$ cat config.mk
export PLATFORM = asap7
export DESIGN_NAME = gb_lcd_tx
export DESIGN_NICKNAME = d
export VERILOG_FILES = /design/src/rtl/gb_lcd_pkg.sv /design/src/rtl/gb_lcd_timing.sv /design/src/rtl/gb_lcd_tx.sv
export SDC_FILE = /design/constraint.sdc
export NUM_CORES = 1
export LEC_CHECK = 0
export ABC_AREA = 0
export BUFFER_PORTS_ARGS = -buffer_cell BUFx2_ASAP7_75t_R
export CAP_MARGIN = 20
export CORE_MARGIN = 3
export CORE_UTILIZATION = 28
export CORNER = BC
export CTS_BUF_LIST = BUFx8_ASAP7_75t_R
export DETAILED_ROUTE_END_ITERATION = 7
export SETUP_SLACK_MARGIN = 15.0
export SKIP_LAST_GASP = 1
export SYNTH_ARGS = -nofsm -noshare
export SYNTH_HDL_FRONTEND = slang
export SYNTH_SLANG_ARGS = --single-unit
$ cat constraint.sdc
# times in ps, capacitances in fF
create_clock -name CLK_3P3_MHZ -period 1250 [get_ports CLK_3P3_MHZ]
set_clock_uncertainty 20 [all_clocks]
set_input_delay 312.5 -clock CLK_3P3_MHZ [delete_from_list [all_inputs] [get_ports CLK_3P3_MHZ]]
set_output_delay 312.5 -clock CLK_3P3_MHZ [all_outputs]
set_load 0.5 [all_outputs]
$ cat src/rtl/gb_lcd_pkg.sv
// Shared timing constants and state encoding for the Game Boy style LCD link.
package gb_lcd_pkg;

  localparam int LCD_H_ACTIVE = 160;  // visible pixels per line
  localparam int LCD_V_ACTIVE = 144;  // visible lines per frame
  localparam int LCD_H_TOTAL  = 228;  // pixel slots per line
  localparam int LCD_V_TOTAL  = 154;  // lines per frame
  localparam int LCD_H_START  = 8;    // first visible slot
  localparam int LCD_HS_LEN   = 4;    // HSYNC slots

  localparam int LCD_HW = 8;   // slot counter width
  localparam int LCD_VW = 8;   // line counter width
  localparam int LCD_AW = 15;  // framebuffer address width

  typedef enum logic [2:0] {
    IDLE,
    SYNC,
    PORCH,
    ACTIVE,
    BLANK
  } lcd_state_e;

endpackage

$ cat src/rtl/gb_lcd_timing.sv
// Slot phase, slot (h) and line (v) counters; they only move while adv is high.
module gb_lcd_timing
  import gb_lcd_pkg::*;
#(
  parameter int H_TOTAL = LCD_H_TOTAL,
  parameter int V_TOTAL = LCD_V_TOTAL
) (
  input  logic              clk,
  input  logic              rst,
  input  logic              adv,
  output logic [LCD_HW-1:0] h_d,
  output logic [LCD_VW-1:0] v_d,
  output logic              ph_d,
  output logic              frame_end
);

  localparam logic [LCD_HW-1:0] H_LAST = LCD_HW'(H_TOTAL - 1);
  localparam logic [LCD_VW-1:0] V_LAST = LCD_VW'(V_TOTAL - 1);

  logic [LCD_HW-1:0] h_q;
  logic [LCD_VW-1:0] v_q;
  logic              ph_q;

  // Next position: phase toggles each cycle, h steps after c1, v steps when h wraps.
  always_comb begin
    ph_d = ph_q;
    h_d  = h_q;
    v_d  = v_q;
    if (adv) begin
      ph_d = ~ph_q;
      if (ph_q) begin
        if (h_q == H_LAST) begin
          h_d = '0;
          v_d = (v_q == V_LAST) ? '0 : v_q + 1'b1;
        end else begin
          h_d = h_q + 1'b1;
        end
      end
    end
  end

  assign frame_end = ph_q && (h_q == H_LAST) && (v_q == V_LAST);

  // Position registers; reset parks at line 0, slot 0, phase c0.
  always_ff @(posedge clk or posedge rst) begin
    if (rst) begin
      h_q  <= '0;
      v_q  <= '0;
      ph_q <= 1'b0;
    end else begin
      h_q  <= h_d;
      v_q  <= v_d;
      ph_q <= ph_d;
    end
  end

endmodule

$ cat src/rtl/gb_lcd_tx.sv
// LCD transmitter: frame state machine, framebuffer fetch and registered panel outputs.
// Every output flop is computed from the *next* state/position so that it lines
// up with the slot it describes.
module gb_lcd_tx
  import gb_lcd_pkg::*;
#(
  parameter int H_ACTIVE = LCD_H_ACTIVE,
  parameter int V_ACTIVE = LCD_V_ACTIVE,
  parameter int H_TOTAL  = LCD_H_TOTAL,
  parameter int V_TOTAL  = LCD_V_TOTAL,
  parameter int H_START  = LCD_H_START,
  parameter int HS_LEN   = LCD_HS_LEN
) (
  input  logic              CLK_3P3_MHZ,
  input  logic              RST,
  input  logic              EN,
  output logic              RD_EN,
  output logic [LCD_AW-1:0] RD_ADDR,
  input  logic [1:0]        RD_DATA,
  output logic              D0,
  output logic              D1,
  output logic              PX_CLK,
  output logic              HSYNC,
  output logic              VSYNC,
  output logic              FRAME_START,
  output logic              BUSY
);

  localparam logic [LCD_HW-1:0] HS_END  = LCD_HW'(HS_LEN);
  localparam logic [LCD_HW-1:0] HV_BEG  = LCD_HW'(H_START);
  localparam logic [LCD_HW-1:0] HV_END  = LCD_HW'(H_START + H_ACTIVE);
  localparam logic [LCD_HW:0]   HF_BEG  = (LCD_HW + 1)'(H_START);
  localparam logic [LCD_HW:0]   HF_END  = (LCD_HW + 1)'(H_START + H_ACTIVE);
  localparam logic [LCD_VW-1:0] V_VIS   = LCD_VW'(V_ACTIVE);
  localparam logic [LCD_AW-1:0] LINE_PX = LCD_AW'(H_ACTIVE);

  lcd_state_e        state_q, state_d;
  logic [LCD_HW-1:0] h_d;
  logic [LCD_VW-1:0] v_d;
  logic              ph_d;
  logic              frame_end;

  logic [LCD_HW:0]   h_fetch;
  logic [LCD_AW-1:0] pix_addr;

  logic              rd_en_q, rd_en_d;
  logic [LCD_AW-1:0] rd_addr_q, rd_addr_d;
  logic [1:0]        pix_q, pix_d;
  logic              px_clk_q, px_clk_d;
  logic              hsync_q, hsync_d;
  logic              vsync_q, vsync_d;
  logic              fs_q, fs_d;
  logic              busy_q, busy_d;

  gb_lcd_timing #(
    .H_TOTAL(H_TOTAL),
    .V_TOTAL(V_TOTAL)
  ) u_timing (
    .clk      (CLK_3P3_MHZ),
    .rst      (RST),
    .adv      (state_q != IDLE),
    .h_d      (h_d),
    .v_d      (v_d),
    .ph_d     (ph_d),
    .frame_end(frame_end)
  );

  function automatic lcd_state_e slot_state(input logic [LCD_HW-1:0] h,
                                            input logic [LCD_VW-1:0] v);
    if (h < HS_END) return SYNC;
    else if (h < HV_BEG) return PORCH;
    else if ((h < HV_END) && (v < V_VIS)) return ACTIVE;
    else return BLANK;
  endfunction

  // Next state: start from IDLE on EN; EN is only re-examined at the very end of a frame.
  always_comb begin
    state_d = state_q;
    if (state_q == IDLE) begin
      if (EN) state_d = slot_state(h_d, v_d);
    end else if (frame_end && !EN) begin
      state_d = IDLE;
    end else begin
      state_d = slot_state(h_d, v_d);
    end
  end

  // The pixel for slot h is fetched in c0 of slot h-1 so it is ready for c0 of slot h.
  assign h_fetch  = {1'b0, h_d} + 1'b1;
  assign pix_addr = LCD_AW'(v_d) * LINE_PX + LCD_AW'(h_fetch - HF_BEG);

  // Output decode from the upcoming state and position.
  always_comb begin
    busy_d    = (state_d != IDLE);
    hsync_d   = (state_d == SYNC);
    vsync_d   = busy_d && (v_d == '0);
    fs_d      = busy_d && (v_d == '0) && (h_d == '0) && !ph_d;
    px_clk_d  = (state_d == ACTIVE) && !ph_d;
    rd_en_d   = busy_d && !ph_d && (v_d < V_VIS) &&
                (h_fetch >= HF_BEG) && (h_fetch < HF_END);
    rd_addr_d = rd_en_d ? pix_addr : rd_addr_q;
    pix_d     = 2'b00;
    if (state_d == ACTIVE) pix_d = ph_d ? pix_q : RD_DATA;
  end

  // State and output registers; reset clears everything at once.
  always_ff @(posedge CLK_3P3_MHZ or posedge RST) begin
    if (RST) begin
      state_q   <= IDLE;
      rd_en_q   <= 1'b0;
      rd_addr_q <= '0;
      pix_q     <= 2'b00;
      px_clk_q  <= 1'b0;
      hsync_q   <= 1'b0;
      vsync_q   <= 1'b0;
      fs_q      <= 1'b0;
      busy_q    <= 1'b0;
    end else begin
      state_q   <= state_d;
      rd_en_q   <= rd_en_d;
      rd_addr_q <= rd_addr_d;
      pix_q     <= pix_d;
      px_clk_q  <= px_clk_d;
      hsync_q   <= hsync_d;
      vsync_q   <= vsync_d;
      fs_q      <= fs_d;
      busy_q    <= busy_d;
    end
  end

  assign RD_EN       = rd_en_q;
  assign RD_ADDR     = rd_addr_q;
  assign D0          = pix_q[0];
  assign D1          = pix_q[1];
  assign PX_CLK      = px_clk_q;
  assign HSYNC       = hsync_q;
  assign VSYNC       = vsync_q;
  assign FRAME_START = fs_q;
  assign BUSY        = busy_q;

endmodule

### Word-level counts from Yosys, hierarchy flattened

Index checks and enable logic that the tools add are counted.
Widths: inputs -> output; s select.

* bits in registers: 43
* input bits: 5
* output and inout port bits: 23
* logic and storage cells: 65

* add/subtract/negate cells: 5
* multiply operators: 1
* order comparisons: 6
* equality and inequality tests: 5
* muxes and demuxes: 16
* bitwise operators: 1
* reduce and logical (&&, ||, !) cells: 19

Operators by type and width (number)
* $mux 8: 7
* $mux 3: 6
* $add 8x1->8 const B: 2
* $eq 8x8->1 const B: 2
* $logic_not 8->1: 2
* $lt 8x8->1 const B: 2
* $add 15x15->15: 1
* $logic_and 1x1->1: 12
* $mul 8x3->10 const B: 1
* $sub 9x4->10 const B: 1
* $add 8x1->9 const B: 1
* $ge 9x4->1 const B: 1
* $lt 9x8->1 const B: 1
* $lt 8x3->1 const B: 1
* $lt 8x4->1 const B: 1
* $reduce_bool 3->1: 2
* $mux 2: 2
* $eq 3x1->1 const B: 1
* $eq 3x2->1 const B: 1
* $logic_not 3->1: 1
* $logic_not 1->1: 2
* $ne 2x2->1 const B: 1
* $mux 1: 1
* $not 1->1: 1

### Logic depth before layout (Yosys ltp)

Gate-level depths: netlist (run 1).

* word-level depth: 17
* mapped depth: 20
* depth with buffers taken out: 17

### Modules after synthesis

Synthesis (run 1) repeated with hierarchy kept, for this count alone.

* cell total of the unflattened synthesis: 310
* area, all modules: 42.792 µm²

Modules (own cells, without submodules)
* gb_lcd_tx: times used 1, cells each 209, area each 27.906 µm², sequential area each 9.856 µm²
* gb_lcd_timing: times used 1, cells each 101, area each 14.886 µm², sequential area each 6.444 µm²

### Least setup slack after synthesis (run 1)

Ideal clock, no wire load.

* path type: input to register
* start point: input port EN
* end point: register rd_addr_q[13] (netlist: RD_ADDR[13])
* library setup time: 14.7 ps
* arrival time: 450.5 ps
* data required time: 1215.3 ps
* setup slack: 764.8 ps
* stages on the path: 8
* buffers on the path: 2
* cells stage by stage: AO21x1 -> BUFx2 -> NAND2x1 -> OR4x1 -> AO21x2 -> BUFx2 -> NAND2x1 -> OA31x2

* word-level cells in the longest chain between the ends: 9
* elaborated cells between the ends (all ways): 10
* classes of those cells: mux (3); reduce/logical (7)

RTL lines
* from (decl): RTL line gb_lcd_tx.sv:16 `input logic EN,`
* $logic_not 1->1: RTL line gb_lcd_tx.sv:81 `end else if (frame_end && !EN) begin`
* $logic_and 1x1->1: RTL line gb_lcd_tx.sv:81
* $mux 3: RTL line gb_lcd_tx.sv:81
* $mux 3 *: RTL line gb_lcd_tx.sv:79 `if (state_q == IDLE) begin`
* $reduce_bool 3->1 *: RTL line gb_lcd_tx.sv:94 `busy_d = (state_d != IDLE);`
* net busy_d: RTL line gb_lcd_tx.sv:53 `logic busy_q, busy_d;`
* $logic_and 1x1->1 * (3 in a row): RTL line gb_lcd_tx.sv:99 `rd_en_d = busy_d && !ph_d && (v_d < V_VIS) &&`
* $logic_and 1x1->1 *: RTL line gb_lcd_tx.sv:100 `(h_fetch >= HF_BEG) && (h_fetch < HF_END);`
* to (signal assigned): RTL line gb_lcd_tx.sv:121 `rd_addr_q <= rd_addr_d;`
* to (decl): RTL line gb_lcd_tx.sv:47 `logic [LCD_AW-1:0] rd_addr_q, rd_addr_d;`

The timed path passes the listed nets; every way through them passes the cells marked *.
A chain may end at the register's enable or synchronous reset.

### Worst setup path in the final report (run 1)

* start point: register u_timing.h_q[1]
* end point: register rd_addr_q[9] (netlist: RD_ADDR[9])

* word-level cells in the longest chain between the ends: 16
* elaborated cells between the ends (all ways): 33
* classes of those cells: add/sub (4); mul (1); order compare (6); eq/ne (1); mux (12); reduce/logical (9)

RTL lines
* from (decl): RTL line gb_lcd_timing.sv:20 `logic [LCD_HW-1:0] h_q;`
* from (signal assigned): RTL line gb_lcd_timing.sv:47 `h_q <= '0;`
* from (signal assigned): RTL line gb_lcd_timing.sv:51 `h_q <= h_d;`
* $add 8x1->8 or $eq 8x8->1 (tied branches): RTL line gb_lcd_timing.sv:36, gb_lcd_timing.sv:32
* $mux 8 *: RTL line gb_lcd_timing.sv:32 `if (h_q == H_LAST) begin`
* $mux 8 *: RTL line gb_lcd_timing.sv:31 `if (ph_q) begin`
* $mux 8 *: RTL line gb_lcd_timing.sv:29 `if (adv) begin`
* net h_d[5]: RTL line gb_lcd_tx.sv:38 `logic [LCD_HW-1:0] h_d;`
* branches (longest 12 deep; another with $add 15x15->15)

Mark *: on every way through the listed nets, which the timed path passes.

==> key figures, run 1 <==
Worst setup path
  • Reg-to-Reg End: RD_ADDR[9]$_DFFE_PP0P_
  • Crit path max fanout: 20
  • CP required: 1253 ps
  • Worst path depth: 15
  • Setup crit start: u_timing.h_q[1]$_DFF_PP0_
  • Register-to-register setup slack: 725 ps
  • Worst r2r src: u_timing.h_q[1]$_DFF_PP0_
  • CP startpoint kind: register
  • Arrival time worst endpoint: 528 ps
  • Crit. End Element: register
  • CP max-delay cell: OR5x1
  • WP buf/inv: 1
  • CP endpoint: RD_ADDR[9]$_DFFE_PP0P_
  • Slowest cell delay on critical path: around 85 ps
  • CP top delay family: simple AND/OR/NAND/NOR gates
  • Worst-path cell chain: OR4x1, OR5x1, OAI21x1, AOI21x1, XNOR2x2, NOR2x1, AND3x1, INVx2, NAND2x1, FAx1, FAx1, XOR2x2, XNOR2x2, NAND2x1, OA21x2
  • Crit Path Class: register to register
  • Worst reg-to-reg path cell count: 15

STA
  • Tcrit/Tclk final: 0.420
  • Pins over their slew limit: 0
  • Worst-case headroom to the max-slew limit: 0.573
  • Worst slew pin tran: ~140 ps
  • F_max: 1.90 GHz
  • RSZ-0062 raised after global routing: false
  • Fin crit period: between 500 and 600 ps
  • # setup viols final: 0
  • Hold Fails Final Rpt: 0
  • Sum Neg Setup Slack: 0 ps
  • Final worst setup slack: between 700 and 800 ps

Min path
  • Worst min-delay path category: register to register

Die
  • Top-level I/O count: 28
  • Initial core utilization: 0.288
  • Core area: 165 µm²
  • Height of the die: 19.0 µm
  • Die area: 363 µm²
  • DIE WIDTH: 19.0 µm
  • FP Rows: 47

Logic synthesis
  • Synth warn: 1
  • Post-Syn Area: 47.6 µm²
  • Leading area contributor after synthesis: DFFASRHQNx1
  • Synth top area cells: DFFASRHQNx1 34%, XNOR2x2 8.1%, OA21x2 6.2%
  • Post-synthesis sequential area ratio: 0.342
  • Commonest register cell after synthesis: DFFASRHQNx1
  • Unique masters post-synth: 44
  • Synthesized area per cell: between 0.1 and 0.15 µm²
  • Asr flop ratio synth: 1.00
  • Cells after Synth: 352
  • Share of the synthesized area in the top cell type: 0.342
  • Yosys reg bits: 43

Placed design
  • Dpl hpwl: 733 µm
  • # port buffers: 27
  • GP Congestion: 0.541
  • Pre-CTS WS: 721 ps

Clocking
  • Root Buffer: BUFx8
  • Sink Count: 43
  • Resize count post-CTS: 0
  • CTS clk-pin slew, worst paths: approximately 13 ps
  • Post-CTS Setup Bufs: 0
  • Max clock buf depth: 2
  • Clk Latency, worst-skew pair: 37 ps
  • Htree depth: 2
  • CTS tree: done
  • Cts bufs inserted: 5
  • CTS Hold Buffers Added: 0

Pwr
  • Power Dens Cells: 5970 nW/µm²
  • Max IR drop VDD: 1.74 mV
  • Final Power: 0.322 mW
  • LEAKAGE: 29.7 nW

Final layout
  • Fillers: 821
  • Layout cell share with drive strength beyond 1: 0.372
  • Multi-input logic area: between 20 and 30 µm²
  • Storage cell area: 16.3 µm²
  • Layout Nets: 426
  • # diodes: 0
  • Area grow syn2layout: 13.3%

Drt
  • Wire length per cell: about 1.8 µm
  • WL final: 902 µm
  • DR vias/cell: 6.27
  • Iteration count of the initial detailed-routing pass: 4
  • Iteration-0 DRC count of the detailed router: 74
  • Drc violations: 0
  • Via Count: 3205
  • Post-route ant nets: 0

Status
  • Outcome: completed

Global route
  • Largest net degree at the start of global routing: 44
  • GRT Total Usage: 0.0300
  • First-pass GRT wire length: 1440 µm
  • Vias in the first global route: 2863
  • Overflow left after global routing: 0

Run
  • Max-cap viol count: 0
-- layer usage --
metal  up-vias  track usage  wire, µm
M7           -            0         0
M6           0            0         0
M5           0      0.00394         8
M4          17       0.0121        81
M3         159       0.0543       406
M2        1780       0.0754       404
M1        1249            -         -
-- power breakdown --
group / switching, mW / leakage [nW] / internal, mW
logic: 0.0902 / 24.0 / 0.103
registers: 0.0166 / 4.88 / 0.0764
clock network: 0.0171 / 0.826 / 0.0188
-- state kept, by name, indices dropped and copies added (netlist names) --
| name | cells |
|---|---|
| BUSY | 1 |
| FRAME_START | 1 |
| HSYNC | 1 |
| PX_CLK | 1 |
| RD_ADDR | 15 |
| RD_EN | 1 |
| VSYNC | 1 |
| pix_q | 2 |
| state_q | 3 |
| u_timing.h_q | 8 |
| u_timing.ph_q | 1 |
| u_timing.v_q | 8 |
-- cell type report --
| cell class | count | share of cell area |
|---|---|---|
| clock buffers | 5 | 0.0162 |
| clock inverters | 2 | 0.00216 |
| inverters | 59 | 0.0489 |
| multi-input cells | 237 | 0.507 |
| flip-flops and latches | 43 | 0.302 |
| well taps | 94 | 0.0508 |
| tie cells | 43 | 0.0349 |
| repair buffers | 28 | 0.0381 |
-- how the worst min path moves through the flow --
stage | startpoint | endpoint | depth (start not counted)
6_report | RD_ADDR[4]$_DFFE_PP0P_ | RD_ADDR[4]$_DFFE_PP0P_ | 1
4_1_cts | RD_ADDR[4]$_DFFE_PP0P_ | RD_ADDR[4]$_DFFE_PP0P_ | 1
2_1_floorplan | RD_ADDR[4]$_DFFE_PP0P_ | RD_ADDR[4]$_DFFE_PP0P_ | 1
3_5_place_dp | RD_ADDR[4]$_DFFE_PP0P_ | RD_ADDR[4]$_DFFE_PP0P_ | 1
5_1_grt | RD_ADDR[4]$_DFFE_PP0P_ | RD_ADDR[4]$_DFFE_PP0P_ | 1
3_3_place_gp | RD_ADDR[4]$_DFFE_PP0P_ | RD_ADDR[4]$_DFFE_PP0P_ | 1
-- worst reg2reg max path: stages, from the launching register on --
cell and delay, ps:
DFFASRHQNx1 66, OR4x1 37, OR5x1 85, OAI21x1 19, AOI21x1 14, XNOR2x2 24
NOR2x1 14, AND3x1 50, INVx2 23, NAND2x1 19, FAx1 22, FAx1 35
XOR2x2 32, XNOR2x2 25, NAND2x1 8, OA21x2 17
-- layout by cell type (no fill, tap or decap), drive strengths merged, types with 7 or more instances in the layout --
cell type and instances:
INV 61, DFFASRHQN 43, TIEHI 43, BUF 33, OA21 29, XNOR2 26, NAND2 20, AND2 20
NOR2 14, OR2 14, AO21 14, OR3 12, AND3 10, OR4 10, OR5 7, OAI21 7
AOI21 7, OA211 7
-- synthesized netlist by cell type, types with 6 or more instances --
cell type,number
NAND2x1,20
XOR2x2,6
XNOR2x2,24
NOR2x1,14
AND3x1,10
DFFASRHQNx1,43
OR5x1,7
OAI21x1,7
OR2x2,14
AOI21x1,7
AND2x2,20
OR3x1,10
OR4x1,9
OA211x2,7
AO21x1,13
INVx1,55
OA21x2,29
-- metrics by stage --
stage | area [µm²] | utilization | cells | hold slack, ps
6_report | 53.9 | 0.327 | 511 | 20.2
5_1_grt | 53.9 | 0.327 | 511 | 22.3
4_1_cts | 53.9 | 0.327 | 511 | 20.6
3_5_place_dp | 53.0 | 0.321 | 504 | 20.3
3_3_place_gp | 53.0 | 0.321 | 504 | 20.0
2_1_floorplan | 49.5 | - | 394 | 18.0
-- kinds of logic (layout without fill, tap and decap cells) --
family          after synthesis  count (layout)  share of synthesized area
xor+xnor                     32              32                      0.108
other cells                   1              43                   0.000918
fa+ha+maj                     5               5                     0.0199
simple gates                121             121                      0.245
buf+inv                      71              94                     0.0830
flops                        43              43                      0.342
compound gates               79              79                      0.201
Power figures use the tool's default switching activity.
==> run 2: changes to the inputs <==
--- a/config.mk
+++ b/config.mk
@@ -5,7 +5,7 @@
 export SDC_FILE = /design/constraint.sdc
 export NUM_CORES = 1
 export LEC_CHECK = 0
-export ABC_AREA = 0
+export ABC_AREA = 1
 export BUFFER_PORTS_ARGS = -buffer_cell BUFx2_ASAP7_75t_R
 export CAP_MARGIN = 20
 export CORE_MARGIN = 3
==> constraint.sdc (replaced) <==
# times in ps, capacitances in fF
create_clock -name CLK_3P3_MHZ -period 438 [get_ports CLK_3P3_MHZ]
set_clock_uncertainty 20 [all_clocks]
set_input_delay 109.5 -clock CLK_3P3_MHZ [delete_from_list [all_inputs] [get_ports CLK_3P3_MHZ]]
set_output_delay 109.5 -clock CLK_3P3_MHZ [all_outputs]
set_load 0.5 [all_outputs]
==> key figures, run 2 <==
Die
  • Core area: 196 µm² (+18%)
  • Height of the die: 20.3 µm (+6.5%)
  • Top-level I/O count: 28 (unchanged)
  • DIE WIDTH: 20.3 µm (+6.5%)
  • FP Rows: 51 (+8.5%)
  • Die area: 411 µm² (+13%)
  • Initial core utilization: 0.292 (+0.00346)

Global route
  • Overflow left after global routing: 0 (unchanged)
  • First-pass GRT wire length: 1800 µm (+25%)
  • GRT Total Usage: 0.0325 (+0.00252)
  • Vias in the first global route: 3799 (+33%)
  • Largest net degree at the start of global routing: 26 (-41%)

STA
  • F_max: 2.27 GHz (+19%)
  • RSZ-0062 raised after global routing: true
  • Final worst setup slack: -2.78 ps (-728 ps)
  • Pins over their slew limit: 0 (unchanged)
  • Worst-case headroom to the max-slew limit: 0.638 (+0.0655)
  • Tcrit/Tclk final: 1.01 (+0.586)
  • Fin crit period: 441 ps (-84.2 ps)
  • Worst slew pin tran: 116 ps (-21.0 ps)
  • Hold Fails Final Rpt: 0 (unchanged)
  • Sum Neg Setup Slack: -4.80 ps (-4.80 ps)
  • # setup viols final: 2 (+2)

Drt
  • Drc violations: 0 (unchanged)
  • Wire length per cell: 1.58 µm (-11%)
  • Via Count: 3789 (+18%)
  • Post-route ant nets: 0 (unchanged)
  • Iteration-0 DRC count of the detailed router: 58 (-22%)
  • Iteration count of the initial detailed-routing pass: 4 (unchanged)
  • DR vias/cell: 5.63 (-10%)
  • WL final: 1060 µm (+18%)

Pwr
  • LEAKAGE: 45.3 nW (+52%)
  • Power Dens Cells: 3090 nW/µm² (-48%)
  • Max IR drop VDD: 1.87 mV (+7.3%)

Clocking
  • CTS clk-pin slew, worst paths: 15 ps (+2 ps)
  • Cts bufs inserted: 5 (unchanged)
  • Root Buffer: BUFx8
  • Max clock buf depth: 2 (unchanged)
  • Clk Latency, worst-skew pair: 39 ps (about the same)
  • CTS Hold Buffers Added: 0 (unchanged)
  • CTS tree: done
  • Sink Count: 43 (unchanged)
  • Htree depth: 2 (unchanged)

Placed design
  • Pre-CTS WS: -9.16 ps (-730 ps)
  • Dpl hpwl: 913 µm (+25%)
  • Post-place instance area: 67.8 µm² (+28%)
  • GP Congestion: 0.554 (+2.4%)
  • # port buffers: 27 (unchanged)
  • Dpl cells: 656 (+30%)

Final layout
  • Finished layout cell area: 70.1 µm² (+30%)
  • Commonest cells after routing, fill and taps aside: 64 x INVx1, 60 x BUFx3, 58 x NOR2x1, 55 x NAND2x1
  • Final cell count without fillers: 673 (+32%)
  • Fillers: 926 (+13%)
  • Layout cell share with drive strength beyond 1: 0.327 (-0.0442)
  • # diodes: 0 (unchanged)
  • Layout Nets: 579 (+36%)
  • Commonest non-fill, non-tap cell in the layout: INVx1
  • Largest register FFs: 15 (unchanged)
  • Area grow syn2layout: 22.8%

Worst setup path
  • Crit path max fanout: 4 (-80%)
  • Crit. End Element: register
  • Crit Path Class: register to register
  • CP startpoint kind: register
  • Worst reg-to-reg path cell count: 26 (+11)
  • CP required: 442 ps (-811 ps)
  • Arrival time worst endpoint: 445 ps (-83 ps)

Min path
  • Worst min-delay path category: register to register
  • WHS Path Cells: 1 (unchanged)

Logic synthesis
  • Unique masters post-synth: 37 (-16%)
  • Share of the synthesized area in the top cell type: 0.286 (-0.0566)
  • Synth top area cells: DFFASRHQNx1 29%, NOR2x1 9.2%, NAND2x1 8.9%
  • Yosys reg bits: 43 (unchanged)
  • Synth warn: 1 (unchanged)
  • Count leader, synth: INVx1
  • Post-synthesis sequential area ratio: 0.286 (-0.0566)
  • Commonest register cell after synthesis: DFFASRHQNx1
  • Synthesized area per cell: 0.130 µm² (-4.1%)
  • Leading area contributor after synthesis: DFFASRHQNx1
  • Asr flop ratio synth: 1.00 (unchanged)
  • Cells after Synth: 440 (+25%)
  • Post-Syn Area: 57.1 µm² (+20%)
  • Top cells by count, synth: 65 x INVx1, 60 x NOR2x1, 58 x NAND2x1

Run
  • Max-cap viol count: 0 (unchanged)

Status
  • Failing checks: setup timing
  • Outcome: finished with violations
-- run 2: per-layer routing --
metal  share of wire  track usage  vias to the layer above  routed length (µm)
M4             0.037      0.00359                       20                  39
M2              0.42       0.0767                     2079                 451
M5             0.029      0.00957                        0                  31
M1                 -            -                     1576                   -
M7                 0            0                        -                   0
M3              0.51       0.0665                      114                 539
M6                 0            0                        0                   0
-- run 2: worst max-delay path, stage by stage (launching register included) --
cell,delay [ps]
DFFASRHQNx1,45
NOR2x1,15
NAND2x1,14
BUFx3,16
BUFx6f,11
OAI21x1,7
AND3x4,25
NAND3x2,16
BUFx3,17
NAND2x2,8
INVx2,6
OAI21x1,9
NAND2x1,14
AND2x4,18
NOR2x2,7
FAx1,16
INVx1,14
FAx1,30
NOR2x1,14
NAND2x1,14
OAI21x1,12
OAI21x1,10
OAI21x1,11
NAND2x1,14
OAI21x1,10
XOR2x1,20
AOI21x1,8
-- run 2: path summary, 6_finish.rpt --
kind | start | to | slack [ps]
min reg2reg | RD_ADDR[12]$_DFFE_PP0P_ | RD_ADDR[12]$_DFFE_PP0P_ | 19
max in group asynchronous | RST | u_timing.h_q[6]$_DFF_PP0_ | 253
min in group asynchronous | RST | RD_ADDR[2]$_DFFE_PP0P_ | 75
max reg2reg | u_timing.h_q[1]$_DFF_PP0_ | RD_ADDR[14]$_DFFE_PP0P_ | -3
min | RD_ADDR[12]$_DFFE_PP0P_ | RD_ADDR[12]$_DFFE_PP0P_ | 19
max | u_timing.h_q[1]$_DFF_PP0_ | RD_ADDR[14]$_DFFE_PP0P_ | -3
-- run 2: logic make-up after synthesis --
| kind of cell | after synthesis | synth area share |
|---|---|---|
| AND/OR/NAND/NOR | 194 | 0.371 |
| adder cells (fa/ha/maj) | 4 | 0.0143 |
| flip-flops | 43 | 0.286 |
| other | 1 | 0.000766 |
| buffers and inverters | 83 | 0.0792 |
| XOR/XNOR | 28 | 0.0797 |
| AO/OA/AOI/OAI | 87 | 0.169 |
-- run 2: report_power, final --
part	total, mW	switching [mW]	internal [mW]	leakage [nW]
combinational	0.00850	0.00700	0.00146	39.7
sequential	0.0929	0.0000967	0.0928	4.63
clock	0.115	0.0587	0.0565	0.973
total	0.217	0.0658	0.151	45.3
-- run 2: per-stage QoR --
| stage | hold slack [ps] | power (mW) | util |
|---|---|---|---|
| after floorplan | 17.9 | 0.102 | - |
| after detailed placement | 19.1 | 0.104 | 0.347 |
| after CTS | 19.6 | 0.219 | 0.355 |
| after global placement | 19.3 | 0.104 | 0.347 |
| final | 19.2 | 0.217 | 0.359 |
| after global routing | 20.6 | 0.224 | 0.359 |
-- run 2: layout make-up --
type	count	area, µm²	share of cell area
clock buffers	5	0.875	0.0125
repair buffers	90	7.65	0.109
multi-input cells	313	36.7	0.523
flip-flops and latches	43	16.3	0.232
well taps	102	2.97	0.0424
inverters	74	3.47	0.0495
clock inverters	3	0.277	0.00395
tie cells	43	1.88	0.0268
-- run 2: repair_timing --
action                                  4_1_cts  5_1_grt
pin swaps                                    16       22
gates resized for setup                       2        4
endpoints found under the setup margin        5        6
setup buffers                                 4        5
cloned                                        0        0
==> run 3: changes to the inputs <==
--- a/config.mk
+++ b/config.mk
@@ -13,6 +13,7 @@
 export CORNER = BC
 export CTS_BUF_LIST = BUFx8_ASAP7_75t_R
 export DETAILED_ROUTE_END_ITERATION = 7
+export PLACE_DENSITY_LB_ADDON = 0.25
 export SETUP_SLACK_MARGIN = 15.0
 export SKIP_LAST_GASP = 1
 export SYNTH_ARGS = -nofsm -noshare
==> key figures, run 3 (synthesized netlist as in run 2, its figures left out) <==
Status
  • Outcome: finished with violations
  • Failing checks: setup timing

STA
  • # setup viols final: 1 (-1)
  • Worst-case headroom to the max-slew limit: 0.666 (+0.0276)
  • Tcrit/Tclk final: 1.00 (-0.00603)
  • RSZ-0062 raised after global routing: true
  • F_max: 2.28 GHz (+0.60%)
  • Final worst setup slack: -0.135 ps (+2.64 ps)
  • Pins over their slew limit: 0 (unchanged)
  • Fin crit period: 438 ps (-2.64 ps)
  • Hold Fails Final Rpt: 0 (unchanged)
  • Worst slew pin tran: 107 ps (-8.83 ps)

Placed design
  • Post-place instance area: 68.0 µm² (+0.26%)
  • Pre-CTS WS: -9.31 ps (-0.153 ps)
  • Dpl hpwl: 933 µm (+2.2%)
  • GP Congestion: 0.550 (-0.83%)
  • # port buffers: 27 (unchanged)

Clocking
  • Htree depth: 2 (unchanged)
  • CTS clk-pin slew, worst paths: 14 ps (about the same)
  • Max clock buf depth: 2 (unchanged)
  • CTS tree: done
  • Clk Latency, worst-skew pair: 39 ps (about the same)
  • CTS Hold Buffers Added: 0 (unchanged)
  • Cts bufs inserted: 5 (unchanged)
  • Sink Count: 43 (unchanged)
  • Root Buffer: BUFx8

Final layout
  • Commonest non-fill, non-tap cell in the layout: INVx1
  • Layout cell share with drive strength beyond 1: 0.324 (-0.00350)
  • Area grow syn2layout: 22.9% (about the same)
  • Layout Nets: 579 (unchanged)
  • # diodes: 0 (unchanged)
  • Largest register FFs: 15 (unchanged)
  • Finished layout cell area: 70.2 µm² (about the same)
  • Commonest cells after routing, fill and taps aside: 64 x INVx1, 60 x BUFx3, 59 x NOR2x1, 56 x NAND2x1

Drt
  • Iteration count of the initial detailed-routing pass: 3 (-1)
  • Wire length per cell: 1.60 µm (+1.4%)
  • Post-route ant nets: 0 (unchanged)
  • WL final: 1080 µm (+1.4%)
  • Iteration-0 DRC count of the detailed router: 66 (+14%)
  • DR vias/cell: 5.57 (-1.1%)
  • WL M4: 38 µm (-2.6%)
  • Wl on M2: 492 µm (+9.1%)
  • Via Count: 3749 (-1.1%)
  • Routed length on M3: 520 µm (-3.5%)
  • Drc violations: 0 (unchanged)

Worst setup path
  • Most frequent cell on the critical path: NOR2x1
  • CP startpoint kind: register
  • Crit Path Class: register to register
  • Register-to-register setup slack: -0.1 ps (+3 ps)
  • Setup crit start: u_timing.h_q[1]$_DFF_PP0_
  • Slowest cell delay on critical path: 44 ps (about the same)
  • Arrival time worst endpoint: 441 ps (-3 ps)
  • Worst reg-to-reg path cell count: 22 (-15%)
  • CP max-delay cell: DFFASRHQNx1
  • Worst path depth: 22 (-15%)
  • WP buf/inv: 3 (-2)
  • Crit path max fanout: 5 (+1)
  • Reg-to-Reg End: RD_ADDR[13]$_DFFE_PP0P_
  • Crit. End Element: register
  • Worst-path cell chain: NOR2x1, NAND2x1, NOR2x1, NAND2x2, XOR2x2, NAND3x2, NOR2x2, XOR2x2, NAND2x2, XOR2x2, FAx1, INVx1, FAx1, BUFx3, FAx1, INVx1, NOR2x1, AOI21x1, NOR2x1, AOI21x1, XNOR2x1, AOI21x1
  • Worst r2r src: u_timing.h_q[1]$_DFF_PP0_
  • CP endpoint: RD_ADDR[13]$_DFFE_PP0P_
  • CP required: 441 ps (about the same)
  • CP top delay family: simple AND/OR/NAND/NOR gates

Pwr
  • Power share of the clock group: 0.556 (+0.024)
  • Sw Share: 0.266 (-0.0379)
  • Power Internal: 0.168 mW (+11%)
  • Power Dens Cells: 3260 nW/µm² (+5.6%)
  • LEAKAGE: 45.2 nW (-0.17%)
  • Gate power share: 0.037 (-0.002)
  • Max IR drop VDD: 1.55 mV (-17%)
  • Seq pwr share: 0.407 (-0.022)
  • Net Switching: 0.0609 mW (-7.5%)

Run
  • Max-cap viol count: 0 (unchanged)

Die
  • Die area: 411 µm² (unchanged)
  • Height of the die: 20.3 µm (unchanged)
  • Initial core utilization: 0.292 (unchanged)
  • DIE WIDTH: 20.3 µm (unchanged)
  • Top-level I/O count: 28 (unchanged)
  • FP Rows: 51 (unchanged)
  • Core area: 196 µm² (unchanged)

Global route
  • Vias in the first global route: 3629 (-4.5%)
  • First-pass GRT wire length: 1800 µm (about the same)
  • Largest net degree at the start of global routing: 44 (+69%)
  • GRT Total Usage: 0.0333 (+0.000751)
  • Overflow left after global routing: 0 (unchanged)

Min path
  • Worst min-delay path category: register to register
[run 3: changes by cell type in the layout (fill, tap and decap cells not counted), sizes merged]
cell | previous run | this run
BUF | 95 | 97
INV | 77 | 75
[run 3: per-layer routing]
metal | vias up | GRT usage | share of wire
M7 | - | 0 | 0
M6 | 0 | 0 | 0
M5 | 0 | 0.00812 | 0.022
M4 | 16 | 0.00586 | 0.035
M3 | 88 | 0.0649 | 0.48
M2 | 2068 | 0.0816 | 0.46
M1 | 1577 | - | -
[run 3: power by group through the flow]
| stage | logic (mW) | clock network, mW | registers, mW |
|---|---|---|---|
| global route | 0.00940 | 0.134 | 0.0930 |
| floorplan | 0.00633 | 0 | 0.0954 |
| finish | 0.00855 | 0.127 | 0.0931 |
| global placement | 0.00853 | 0 | 0.0953 |
| detailed placement | 0.00859 | 0 | 0.0953 |
| CTS | 0.00860 | 0.131 | 0.0931 |
[run 3: repair_timing]
| item | in CTS | in global routing |
|---|---|---|
| gates cloned | 0 | 0 |
| endpoints found under the setup margin | 5 | 6 |
| setup buffers | 3 | 4 |
| resized for setup | 3 | 0 |
| pin swaps | 3 | 17 |
[run 3: worst min path at each step]
stage | slack, ps | depth (start not counted) | start | end
5_1_grt | 21 | 1 | RD_ADDR[11]$_DFFE_PP0P_ | RD_ADDR[11]$_DFFE_PP0P_
3_5_place_dp | 19 | 1 | RD_ADDR[10]$_DFFE_PP0P_ | RD_ADDR[10]$_DFFE_PP0P_
3_3_place_gp | 19 | 1 | RD_ADDR[11]$_DFFE_PP0P_ | RD_ADDR[11]$_DFFE_PP0P_
4_1_cts | 20 | 1 | RD_ADDR[10]$_DFFE_PP0P_ | RD_ADDR[10]$_DFFE_PP0P_
2_1_floorplan | 18 | 1 | RD_ADDR[11]$_DFFE_PP0P_ | RD_ADDR[11]$_DFFE_PP0P_
6_report | 19 | 1 | RD_ADDR[10]$_DFFE_PP0P_ | RD_ADDR[10]$_DFFE_PP0P_
[run 3: area by class of cell]
cell class	instances	area, µm²
clock buffer	7	1.22
clock inverter	1	0.0875
fill	987	125
inverter	74	3.47
multi-input combinational	313	36.6
sequential	43	16.3
tap	102	2.97
tie	43	1.88
timing repair buffer	90	7.65
[run 3: metrics by stage]
| step | util | cells | hold WS (ps) | total power, mW | TNS (ps) |
|---|---|---|---|---|---|
| 5_1_grt | 0.359 | 673 | 21.3 | 0.236 | -68.2 |
| 3_3_place_gp | 0.348 | 658 | 19.4 | 0.104 | -10.0 |
| 4_1_cts | 0.357 | 669 | 19.7 | 0.232 | -4.79 |
| 3_5_place_dp | 0.348 | 658 | 19.2 | 0.104 | -18.5 |
| 6_report | 0.359 | 673 | 19.4 | 0.229 | -0.135 |
| 2_1_floorplan | - | 482 | 17.9 | 0.102 | -115 |
